$ cat config.mk
export PLATFORM = asap7
export DESIGN_NAME = svfloat_div_iter
export DESIGN_NICKNAME = d
export VERILOG_FILES = /design/src/rtl/svfloat_div_iter.sv
export SDC_FILE = /design/constraint.sdc
export NUM_CORES = 1
export LEC_CHECK = 0
export BUFFER_PORTS_ARGS = -buffer_cell BUFx4_ASAP7_75t_R
export CORE_ASPECT_RATIO = 1.5
export CORE_MARGIN = 3
export CORE_UTILIZATION = 30
export CORNER = TC
export DETAILED_ROUTE_END_ITERATION = 6
export GPL_ROUTABILITY_DRIVEN = 0
export GPL_TIMING_DRIVEN = 0
export PLACE_DENSITY = 0.51
export RECOVER_POWER = 25
export SLEW_MARGIN = 5
export SYNTH_ARGS = -nofsm -noshare
export SYNTH_HDL_FRONTEND = slang
export SYNTH_SLANG_ARGS = --single-unit
$ cat constraint.sdc
# times in ps, capacitances in fF
create_clock -name clk -period 692 [get_ports clk]
set_clock_uncertainty 5 [all_clocks]
set_input_delay 34.6 -clock clk [delete_from_list [all_inputs] [get_ports clk]]
set_output_delay 34.6 -clock clk [all_outputs]
set_load 2 [all_outputs]
$ cat src/rtl/svfloat_div_iter.sv
// Iterative floating-point divider front-end. Produces sign, unbiased exponent
// and a frac+1 bit truncated quotient mantissa for a downstream float packer.
package svfloat;
  typedef struct packed {
    logic        sign;
    logic [7:0]  exp;
    logic [22:0] man;
  } float32;
endpackage

module svfloat_div_iter #(
  parameter type         float  = svfloat::float32,
  parameter int unsigned frac   = 25,
  parameter int unsigned ewidth = 10
) (
  input  logic                     clk,
  input  logic                     rst,
  input  logic                     in_valid,
  output logic                     in_ready,
  input  float                     a,
  input  float                     b,
  output logic                     out_valid,
  input  logic                     out_ready,
  output logic                     is_inf,
  output logic                     is_nan,
  output logic                     is_zero,
  output logic                     d_sign,
  output logic signed [ewidth-1:0] d_exp,
  output logic [frac:0]            d_man
);

  float r_a, r_b;

  localparam int unsigned EW   = $bits(r_a.exp);
  localparam int unsigned MW   = $bits(r_a.man);
  localparam int unsigned BIAS = (32'd1 << (EW - 1)) - 32'd1;
  localparam int unsigned CW   = $clog2(frac + 1);
  localparam logic signed [ewidth-1:0] EBIAS = ewidth'(BIAS);
  localparam logic signed [ewidth-1:0] EMIN  = ewidth'(1) - EBIAS;

  typedef enum logic [1:0] {IDLE, NORM, DIV, DONE} state_t;
  state_t r_state, w_next;

  logic                     r_inf, r_nan, r_zero, r_sign;
  logic signed [ewidth-1:0] r_exp;
  logic [frac:0]            r_man;
  logic [MW+1:0]            r_rem;
  logic [MW:0]              r_div;
  logic [CW-1:0]            r_cnt;

  logic w_a_nan, w_a_inf, w_a_zero, w_b_nan, w_b_inf, w_b_zero;
  logic w_nan, w_inf, w_zero, w_special, w_accept, w_ge;
  logic [MW:0]              w_ma, w_mb;
  logic signed [ewidth-1:0] w_ea, w_eb;
  logic [MW+1:0]            w_sub;

  // Denormals are shifted left until the hidden-bit position is set; the
  // exponent absorbs the shift so the quotient always lies in (0.5, 2).
  function automatic void unpack(input float f, output logic [MW:0] m,
                                 output logic signed [ewidth-1:0] e);
    logic [MW:0] m0;
    int unsigned lz;
    lz = 0;
    m0 = {1'b0, f.man};
    if (f.exp != '0) begin
      m = {1'b1, f.man};
      e = ewidth'(f.exp) - EBIAS;
    end else begin
      for (int unsigned i = 0; i <= MW; i++)
        if (m0[i]) lz = MW - i;
      m = m0 << lz;
      e = EMIN - ewidth'(lz);
    end
  endfunction

  always_comb begin
    w_a_nan   = (&a.exp) && (a.man != '0);
    w_a_inf   = (&a.exp) && (a.man == '0);
    w_a_zero  = (a.exp == '0) && (a.man == '0);
    w_b_nan   = (&b.exp) && (b.man != '0);
    w_b_inf   = (&b.exp) && (b.man == '0);
    w_b_zero  = (b.exp == '0) && (b.man == '0);
    w_nan     = w_a_nan || w_b_nan || (w_a_zero && w_b_zero) || (w_a_inf && w_b_inf);
    w_inf     = !w_nan && (w_a_inf || w_b_zero);
    w_zero    = !w_nan && !w_inf && (w_a_zero || w_b_inf);
    w_special = w_nan || w_inf || w_zero;
    w_accept  = in_valid && (r_state == IDLE);
    unpack(r_a, w_ma, w_ea);
    unpack(r_b, w_mb, w_eb);
    w_ge  = r_rem >= {1'b0, r_div};
    w_sub = w_ge ? (r_rem - {1'b0, r_div}) : r_rem;
  end

  always_comb begin
    w_next = r_state;
    case (r_state)
      IDLE: if (in_valid) w_next = w_special ? DONE : NORM;
      NORM: w_next = DIV;
      DIV:  if (r_cnt == '0) w_next = DONE;
      DONE: if (out_ready) w_next = IDLE;
      default: w_next = IDLE;
    endcase
  end

  always_ff @(posedge clk) begin
    if (rst) r_state <= IDLE;
    else     r_state <= w_next;
  end

  always_ff @(posedge clk) begin
    if (rst) begin
      r_a    <= '0;
      r_b    <= '0;
      r_inf  <= 1'b0;
      r_nan  <= 1'b0;
      r_zero <= 1'b0;
      r_sign <= 1'b0;
      r_exp  <= '0;
      r_man  <= '0;
      r_rem  <= '0;
      r_div  <= '0;
      r_cnt  <= '0;
    end else begin
      if (w_accept) begin
        r_a    <= a;
        r_b    <= b;
        r_nan  <= w_nan;
        r_inf  <= w_inf;
        r_zero <= w_zero;
        r_sign <= a.sign ^ b.sign;
        r_exp  <= '0;
        r_man  <= '0;
      end
      if (r_state == NORM) begin
        r_exp <= w_ea - w_eb;
        r_rem <= (MW + 2)'(w_ma);
        r_div <= w_mb;
        r_man <= '0;
        r_cnt <= CW'(frac);
      end
      if (r_state == DIV) begin
        r_rem <= w_sub << 1;
        r_man <= {r_man[frac-1:0], w_ge};
        r_cnt <= r_cnt - 1'b1;
      end
    end
  end

  assign in_ready  = (r_state == IDLE);
  assign out_valid = (r_state == DONE);
  assign is_inf    = r_inf;
  assign is_nan    = r_nan;
  assign is_zero   = r_zero;
  assign d_sign    = r_sign;
  assign d_exp     = r_exp;
  assign d_man     = r_man;

endmodule

==> results of run 1 <==
==> power by group through the flow <==
stage | sequential, mW | combinational (mW) | clock [mW]
floorplan | 0.362 | 0.898 | 0
global placement | 0.372 | 1.05 | 0
detailed placement | 0.372 | 1.05 | 0
CTS | 0.364 | 1.06 | 0.342
global route | 0.366 | 1.11 | 0.349
finish | 0.364 | 1.07 | 0.339
==> logic make-up (layout without fill, tap and decap cells) <==
group | after synthesis | count (layout) | share of synthesized area
xor gates and xnor gates | 55 | 55 | 0.0460
AOI/OAI and AO/OA | 575 | 575 | 0.370
buffers and inverters | 271 | 527 | 0.0824
DFF | 158 | 158 | 0.240
adders and majority gates | 22 | 22 | 0.0166
and+or+nand+nor | 510 | 510 | 0.245
==> cell type report <==
type	count	area, sq um
clock buffer	23	6.60
sequential	158	46.1
inverter	138	6.04
timing repair buffer	225	19.6
fill	3112	404
tap	226	6.59
clock inverter	8	1.02
buffer	133	9.78
multi-input combinational	1162	130
==> metal layers <==
layer | GRT usage | vias up | part of all wire
M3 | 0.170 | 875 | 0.54
M1 | - | 6300 | -
M6 | 0 | 0 | 0.00016
M2 | 0.144 | 9384 | 0.35
M7 | 0 | - | 0
M4 | 0.0227 | 120 | 0.085
M5 | 0.0174 | 2 | 0.027
==> cell usage after synthesis, types with 5 or more instances <==
cell	instances
NAND2x1	118
AND2x2	87
NAND3x1	5
AO221x1	49
NOR2x1	25
OR2x2	54
AO22x1	7
AO32x1	13
DFFHQNx1	158
MAJx2	18
OA222x2	10
AOI211x1	22
AOI21x1	47
AO211x2	19
NOR3x1	7
OR3x1	49
XNOR2x2	46
OR5x1	9
AND4x1	41
OAI22x1	38
OA21x2	73
OA211x2	134
OA31x2	5
BUFx2	131
INVx1	138
AO21x1	112
OR4x1	18
XOR2x2	8
OAI21x1	29
AND3x1	90
==> worst register-to-register path, stage delays in order (launching register included) <==
cell      delay, ps
DFFHQNx1         49
INVx1            16
NAND2x1          21
FAx1             25
FAx1             38
INVx1            21
FAx1             35
AO21x1           30
AO221x1          37
OA211x2          33
NOR3x1           19
AO221x1          40
AO221x1          33
OA211x2          40
OA222x2          31
OR3x1            36
XNOR2x2          34
OR3x1            31
AO32x1           30
==> stage by stage <==
| step | instances | hold WS (ps) |
|---|---|---|
| 2_1_floorplan | 1591 | 32.6 |
| 3_3_place_gp | 1925 | 53.9 |
| 3_5_place_dp | 1925 | 53.7 |
| 4_1_cts | 2073 | 0.209 |
| 5_1_grt | 2073 | 0.530 |
| 6_report | 2073 | 4.85 |
==> cell usage in the layout, fill, tap and decap left out, types with 41 or more instances in the layout <==
cell type / instances
AND2x2: 87
AND3x1: 90
AND4x1: 41
AO21x1: 112
AO221x1: 49
AOI21x1: 47
BUFx2: 249
BUFx4: 108
DFFHQNx1: 158
INVx1: 138
NAND2x1: 118
OA211x2: 134
OA21x2: 73
OR2x2: 54
OR3x1: 49
XNOR2x2: 46
==> state kept, by name (all words and copies together) (netlist names) <==
| name | flops |
|---|---|
| r_a | 31 |
| r_b | 31 |
| d_man | 26 |
| r_rem | 25 |
| r_div | 24 |
| d_exp | 10 |
| r_cnt | 5 |
| r_state | 2 |
| d_sign | 1 |
| is_inf | 1 |
| is_nan | 1 |
| is_zero | 1 |
==> worst max-delay path by stage <==
stage          cells past startpoint  slack (ps)        end
3_3_place_gp                      18          84  r_rem[21]
2_1_floorplan                     19         127  r_rem[23]
6_report                          18          82  r_rem[21]
5_1_grt                           18          61  r_rem[21]
4_1_cts                           18          77  r_rem[21]
3_5_place_dp                      18          83  r_rem[21]
==> timing repair <==
item,4_1_cts,5_1_grt
gates resized for setup,0,0
setup endpoints to repair,0,0
hold buffers,117,0
endpoints found under the hold margin,65,0
==> impl_metrics.py, run 1 <==
metrics = {
    "timing": {
        "finalCritPeriodShare": 0.881,
        "max_slew_margin": 0.680,
        "min_period_ps": 610,
        "drv_slew": 0,
        "timing.fmax_mhz": 1640,
        "fin_tns_setup_ps": 0,
        "tightest_slew_ps": 103,
        "hold_viol_final": 0,
        "setup_violations": 0,
        "setup_ws_ps": 82.0,
        "rsz0062_at_grt": "no",
    },
    "placed_design": {
        "dp_hpwl_microns": 5020,
        "preCtsSetupSlack_ps": 82.9,
        "post_dp_cell_area_sq_um": 210,
        "portBuffers": 108,
    },
    "logic_synthesis": {
        "ys_ff_latch": 158,
        "synth_top_flop_cell": "DFFHQNx1",
        "syn_inst": 1591,
        "syn_area_per_cell_sq_um": 0.121,
        "syn-num-nets": 1663,
        "netlist.area_leader.share": 0.240,
        "synthDistinctLibCells": 45,
        "syn_area_sq_um": 192,
        "yosys.area.top_type": "DFFHQNx1",
        "synth_warnings": 1,
        "async_reset_ff_frac": 0,
        "ys_seq_area_frac": 0.240,
        "synthTopCellsByArea": "DFFHQNx1 24%, OA211x2 8.1%, NAND2x1 5.4%, AO21x1 5.1%, BUFx2 5.0%",
    },
    "detailed_routing": {
        "drt-pass1-iter-count": 4,
        "drc": 0,
        "final_antenna_net_count": 0,
        "wl_per_cell_microns": 3.01,
        "avgViaCountPerCell": 8.05,
        "wl_m3_microns": 3380,
        "dr_wl_m4_microns": 527,
        "drt_iter0_drc": 423,
        "vias": 16681,
        "wl_m2_microns": 2160,
        "wirelength_microns": 6240,
    },
    "worst_setup_path": {
        "cp_max_fo": 3,
        "path_class": "reg -> reg",
        "critPathSlowestCell": "DFFHQNx1",
        "path_buf_inv": 2,
        "cp-start-kind": "flip-flop",
        "reg2reg_from": "r_div[0]",
        "r2r_cells": 18,
        "reg2reg_slack_ps": 82,
        "arrival_ps": 678,
        "max_stage_delay_ps": 49,
        "startpoint": "r_div[0]",
        "crit_required_ps": 760,
        "timing.rr.end": "r_rem[21]",
        "worstPathCellList": "INVx1 -> NAND2x1 -> FAx1 -> FAx1 -> INVx1 -> FAx1 -> AO21x1 -> AO221x1 -> OA211x2 -> NOR3x1 -> AO221x1 -> AO221x1 -> OA211x2 -> OA222x2 -> OR3x1 -> XNOR2x2 -> OR3x1 -> AO32x1",
        "cp_top_family": "compound AO/OA/AOI/OAI gates",
        "cp-end-kind": "flip-flop",
    },
    "floorplanning": {
        "die_area_sq_um": 986,
        "start_util": 0.305,
        "fp-row-count": 113,
        "core_sq_um": 629,
        "fp.dieW_microns": 26.7,
        "die_height_microns": 37.0,
        "io_pins": 110,
    },
    "clocking": {
        "clkTransAtPathRegs_ps": 14,
        "clockBufferDepth": 2,
        "cts_setup_buffers": 0,
        "cts_inserted_buffers": 17,
        "clock_latency_ps": 85,
        "cts_tree": "done",
        "clkSinkCount": 158,
        "htree_levels": 4,
        "cts.root.buffer_cell": "BUFx8",
    },
    "power": {
        "ir_drop_uv": 2930,
        "power_frac_seq": 0.206,
        "p_leak_nw": 197,
        "swShare": 0.401,
        "comb_power_share": 0.603,
        "switchingPower_mw": 0.710,
        "powerDensity_mw_per_mm2": 7850,
        "power.internal_mw": 1.06,
        "power_frac_clock": 0.191,
        "p_total_mw": 1.77,
    },
    "global_routing": {
        "grt_pass1_wl_microns": 9020,
        "grt_overflow": 0,
        "grt_max_degree": 17,
        "grt_pass1_vias": 14917,
        "groute.usage.overall": 0.0740,
    },
    "flow_run": {
        "max_cap_violations": 0,
    },
    "cells_and_area": {
        "fin_area_sq_um": 226,
        "antenna_cells": 0,
        "syn2layout_area_growth_pct": 17.6,
        "layout.nets": 1907,
        "drive_gt1_frac": 0.464,
        "final_util": 0.359,
    },
    "worst_hold_path": {
        "min_from": "rst",
        "whs_path_depth": 4,
        "hp-class": "in -> reg",
        "min_to": "r_div[8]",
    },
    "status": {
        "outcome": "completed",
    },
}
Power figures use the tool's default switching activity.
==> inputs of run 2 (changes only) <==
--- a/config.mk
+++ b/config.mk
@@ -5,7 +5,7 @@
 export SDC_FILE = /design/constraint.sdc
 export NUM_CORES = 1
 export LEC_CHECK = 0
-export BUFFER_PORTS_ARGS = -buffer_cell BUFx4_ASAP7_75t_R
+export BUFFER_PORTS_ARGS = -buffer_cell BUFx2_ASAP7_75t_R
 export CORE_ASPECT_RATIO = 1.5
 export CORE_MARGIN = 3
 export CORE_UTILIZATION = 30
==> constraint.sdc (replaced) <==
# times in ps, capacitances in fF
create_clock -name clk -period 692 [get_ports clk]
set_clock_uncertainty 5 [all_clocks]
set_input_delay 69.2 -clock clk [delete_from_list [all_inputs] [get_ports clk]]
set_output_delay 69.2 -clock clk [all_outputs]
set_load 2 [all_outputs]
==> run 2 against run 1 <==
Design area is 4.8% lower; clock-buffer cell count stayed put; sequential share of layout area rose by 1.0 points; clock power increased by 3%; sequential cell count unchanged.
==> impl_metrics.py, run 2 (same netlist as run 1, synthesis figures left out) <==
metrics = {
    "timing": {
        "hold_ws_ps": 12.4,
        "rsz0062_at_grt": "no",
        "timing.fmax_mhz": 1620,
        "min_period_ps": 616,
        "tightest_slew_ps": 108,
        "drv_slew": 0,
        "hold_viol_final": 0,
        "finalCritPeriodShare": 0.890,
        "max_slew_margin": 0.663,
        "fin_tns_setup_ps": 0,
        "setup_violations": 0,
    },
    "clocking": {
        "cts_resized": 0,
        "clkSinkCount": 158,
        "htree_levels": 4,
        "cts.root.buffer_cell": "BUFx8",
        "cts_inserted_buffers": 17,
        "ctsHoldBuffers": 11,
        "cts_tree": "done",
        "clockBufferDepth": 2,
        "cts_setup_buffers": 0,
        "clock_latency_ps": 85,
        "clkTransAtPathRegs_ps": 14,
    },
    "global_routing": {
        "grt_pass1_vias": 14370,
        "grt_overflow": 0,
        "grt_max_degree": 17,
        "groute.usage.overall": 0.0735,
        "grt_pass1_wl_microns": 8880,
    },
    "floorplanning": {
        "fp.dieW_microns": 26.7,
        "start_util": 0.305,
        "fp-row-count": 113,
        "die_height_microns": 37.0,
        "io_pins": 110,
        "core_sq_um": 629,
        "die_area_sq_um": 986,
    },
    "worst_setup_path": {
        "path_class": "reg -> reg",
        "crit_end": "r_rem[21]",
        "timing.rr.end": "r_rem[21]",
        "cp-end-kind": "flip-flop",
        "startpoint": "r_div[0]",
        "reg2reg_slack_ps": 76,
        "worstPathCellList": "INVx1 -> NAND2x1 -> FAx1 -> FAx1 -> INVx1 -> FAx1 -> AO21x1 -> AO221x1 -> OA211x2 -> NOR3x1 -> AO221x1 -> AO221x1 -> OA211x2 -> OA222x2 -> OR3x1 -> XNOR2x2 -> OR3x1 -> AO32x1",
        "reg2reg_from": "r_div[0]",
        "arrival_ps": 683,
        "r2r_cells": 18,
        "path_buf_inv": 2,
        "cp_max_fo": 3,
        "cp_top_family": "compound AO/OA/AOI/OAI gates",
        "cp-start-kind": "flip-flop",
        "crit_cells": 18,
        "crit_required_ps": 759,
        "max_stage_delay_ps": 50,
        "critPathSlowestCell": "DFFHQNx1",
    },
    "cells_and_area": {
        "multiInputGateArea_sq_um": 130,
        "layout_commonest_cell": "BUFx2",
        "seq_area_sq_um": 46.1,
        "fill_cells": 3144,
        "layout.nets": 1802,
        "layout_common_cells": "254 x BUFx2, 158 x DFFHQNx1, 138 x INVx1",
        "fin_area_sq_um": 215,
        "instances_no_fill": 1969,
        "syn2layout_area_growth_pct": 12.0,
        "drive_gt1_frac": 0.432,
        "final_util": 0.342,
        "antenna_cells": 0,
    },
    "detailed_routing": {
        "final_antenna_net_count": 0,
        "wirelength_microns": 6200,
        "wl_per_cell_microns": 3.15,
        "drt_iter0_drc": 429,
        "drc": 0,
        "avgViaCountPerCell": 8.17,
        "drt-pass1-iter-count": 4,
        "vias": 16091,
    },
    "placed_design": {
        "portBuffers": 108,
        "post_dp_cell_area_sq_um": 206,
        "place_inst": 1925,
        "dp_hpwl_microns": 5020,
    },
    "worst_hold_path": {
        "hp-class": "in -> reg",
        "min_from": "b[7]",
    },
    "power": {
        "powerDensity_mw_per_mm2": 8220,
        "p_leak_nw": 183,
        "ir_drop_uv": 2470,
    },
    "flow_run": {
        "max_cap_violations": 0,
    },
    "status": {
        "outcome": "completed",
    },
}
run 2: changes by cell type in the layout (fill, tap and decap cells not counted), moves of 2 or more:
cell    previous run  this run
BUFx4f             3         1
BUFx4            108         0
BUFx2            249       254
INVx6              3         1
INVx5              2         4
INVx3              2         4
run 2: layout make-up:
cell class | instances | area share
timing repair buffer | 120 | 0.0407
clock buffer | 23 | 0.0320
buffer | 133 | 0.0454
sequential | 158 | 0.214
tap | 226 | 0.0306
clock inverter | 9 | 0.00380
multi-input combinational | 1162 | 0.605
inverter | 138 | 0.0281
run 2: how the worst min path moves through the flow:
| stage | endpoint | slack, ps | cells after the start |
|---|---|---|---|
| floorplan | r_div[2] | 51 | 1 |
| global placement | r_div[2] | 54 | 1 |
| detailed placement | r_div[2] | 54 | 1 |
| CTS | r_a[10] | 0.06 | 2 |
| global route | r_b[7] | 8 | 2 |
| finish | r_b[7] | 12 | 2 |
run 2: power breakdown:
| part | switching [mW] | total, mW | internal (mW) |
|---|---|---|---|
| clock network | 0.131 | 0.350 | 0.219 |
| logic | 0.537 | 1.05 | 0.516 |
| registers | 0.0399 | 0.364 | 0.324 |
| total | 0.708 | 1.77 | 1.06 |
run 2: per-stage QoR:
stage	worst slack, ps	total power, mW
2_1_floorplan	127	1.26
3_3_place_gp	84.8	1.41
3_5_place_dp	83.1	1.42
4_1_cts	73.6	1.77
5_1_grt	59.1	1.82
6_report	76.2	1.77
run 2: metal layers:
layer,wire [microns],global-route usage
M2,2150,0.143
M3,3330,0.167
M4,541,0.0238
M5,171,0.0189
M6,0,0
M7,0,0
==> inputs of run 3 (changes only) <==
--- a/config.mk
+++ b/config.mk
@@ -13,7 +13,6 @@
 export DETAILED_ROUTE_END_ITERATION = 6
 export GPL_ROUTABILITY_DRIVEN = 0
 export GPL_TIMING_DRIVEN = 0
-export PLACE_DENSITY = 0.51
 export RECOVER_POWER = 25
 export SLEW_MARGIN = 5
 export SYNTH_ARGS = -nofsm -noshare
==> run 3 against run 2 <==
Sequential power barely moved; largest cell class unchanged; highest routed layer unchanged; global-route usage fell by 0.36 points; register-to-register slack got worse by 5 ps.
==> impl_metrics.py, run 3 (same netlist as run 1, synthesis figures left out) <==
metrics = {
    "timing": {
        "fin_tns_setup_ps": 0,
        "rsz0062_at_grt": "no",
        "min_period_ps": 621,
        "tightest_slew_ps": 103,
        "finalCritPeriodShare": 0.898,
        "setup_ws_ps": 70.8,
        "drv_slew": 0,
        "hold_ws_ps": 6.83,
        "setup_violations": 0,
        "hold_viol_final": 0,
        "timing.fmax_mhz": 1610,
        "max_slew_margin": 0.679,
    },
    "global_routing": {
        "grt_pass1_wl_microns": 8520,
        "grt_overflow": 0,
        "grt_max_degree": 17,
        "groute.usage.overall": 0.0699,
        "grt_pass1_vias": 14451,
    },
    "worst_hold_path": {
        "min_from": "out_ready",
        "hp-class": "in -> reg",
    },
    "cells_and_area": {
        "final_util": 0.342,
        "layout_commonest_cell": "BUFx2",
        "syn2layout_area_growth_pct": 12.2,
        "fin_area_sq_um": 216,
        "layout_common_cells": "246 x BUFx2, 158 x DFFHQNx1, 138 x INVx1",
        "fill_cells": 2992,
        "layout.nets": 1797,
        "drive_gt1_frac": 0.430,
        "antenna_cells": 0,
    },
    "clocking": {
        "htree_levels": 4,
        "cts_inserted_buffers": 17,
        "clockBufferDepth": 2,
        "clkSinkCount": 158,
        "cts_setup_buffers": 0,
        "clock_latency_ps": 87,
        "cts_tree": "done",
        "cts.root.buffer_cell": "BUFx8",
        "clkTransAtPathRegs_ps": 17,
    },
    "detailed_routing": {
        "drt-pass1-iter-count": 4,
        "final_antenna_net_count": 0,
        "vias": 16034,
        "wirelength_microns": 5900,
        "avgViaCountPerCell": 8.16,
        "drc": 0,
        "wl_per_cell_microns": 3.00,
        "drt_iter0_drc": 389,
    },
    "floorplanning": {
        "io_pins": 110,
        "fp-row-count": 113,
        "start_util": 0.305,
        "core_sq_um": 629,
        "fp.dieW_microns": 26.7,
        "die_area_sq_um": 986,
        "die_height_microns": 37.0,
    },
    "worst_setup_path": {
        "cp_max_fo": 3,
        "startpoint": "r_div[0]",
        "cp-start-kind": "flip-flop",
        "crit_required_ps": 759,
        "arrival_ps": 688,
        "reg2reg_from": "r_div[0]",
        "path_class": "reg -> reg",
        "cp-end-kind": "flip-flop",
    },
    "status": {
        "outcome": "completed",
    },
    "power": {
        "powerDensity_mw_per_mm2": 8090,
        "p_leak_nw": 181,
        "ir_drop_uv": 2840,
    },
    "placed_design": {
        "dp_hpwl_microns": 4850,
        "post_dp_cell_area_sq_um": 206,
        "preCtsSetupSlack_ps": 84.2,
        "portBuffers": 108,
    },
    "flow_run": {
        "max_cap_violations": 0,
    },
}
[run 3: final timing paths]
| check | depth (start not counted) | slack, ps | end |
|---|---|---|---|
| min reg2reg | 1 | 55 | r_div[2] |
| min | 2 | 7 | r_state[1] |
| max | 19 | 71 | r_rem[19] |
| max reg2reg | 19 | 71 | r_rem[19] |
[run 3: power breakdown]
part           switching, mW  total, mW  internal, mW
registers             0.0395      0.363         0.324
logic                  0.532       1.05         0.516
clock network          0.141      0.334         0.193
total                  0.712       1.74          1.03
[run 3: through the flow]
step,std cells,power [mW]
3_5_place_dp,1925,1.41
4_1_cts,1964,1.74
3_3_place_gp,1925,1.40
2_1_floorplan,1591,1.26
5_1_grt,1964,1.79
6_report,1964,1.74
[run 3: critical path: stages, from the launching register on]
cell and delay [ps]:
DFFHQNx1 49, INVx1 19, NAND2x1 15, FAx1 30
FAx1 37, INVx1 23, FAx1 30, AO21x1 34
AO221x1 39, AO222x2 46, NAND2x1 22, AO221x1 37
AO221x1 31, OA211x2 32, OR2x2 22, XNOR2x2 36
OR3x1 30, AND3x1 18, AO21x1 22, OA211x2 31
[run 3: layout make-up]
class / instances / area [sq um] / area share
Multi-Input combinational cell: 1162 / 130 / 0.604
Inverter: 138 / 6.04 / 0.0280
Sequential cell: 158 / 46.1 / 0.214
Buffer: 133 / 9.78 / 0.0454
Tap cell: 226 / 6.59 / 0.0306
Clock buffer: 19 / 5.86 / 0.0272
Clock inverter: 13 / 2.68 / 0.0124
Timing Repair Buffer: 115 / 8.38 / 0.0389
[run 3: per-layer routing]
layer / vias to the layer above / global-route usage / wire [microns]
M5: 0 / 0.0233 / 234
M2: 8879 / 0.128 / 1920
M1: 6082 / - / -
M7: - / 0 / 0
M4: 135 / 0.0226 / 551
M6: 0 / 0 / 0
M3: 938 / 0.161 / 3190
[run 3: timing repair]
item                      CTS  global route
hold endpoints to repair    7             0
resized for setup           0             0
hold buffers                7             0
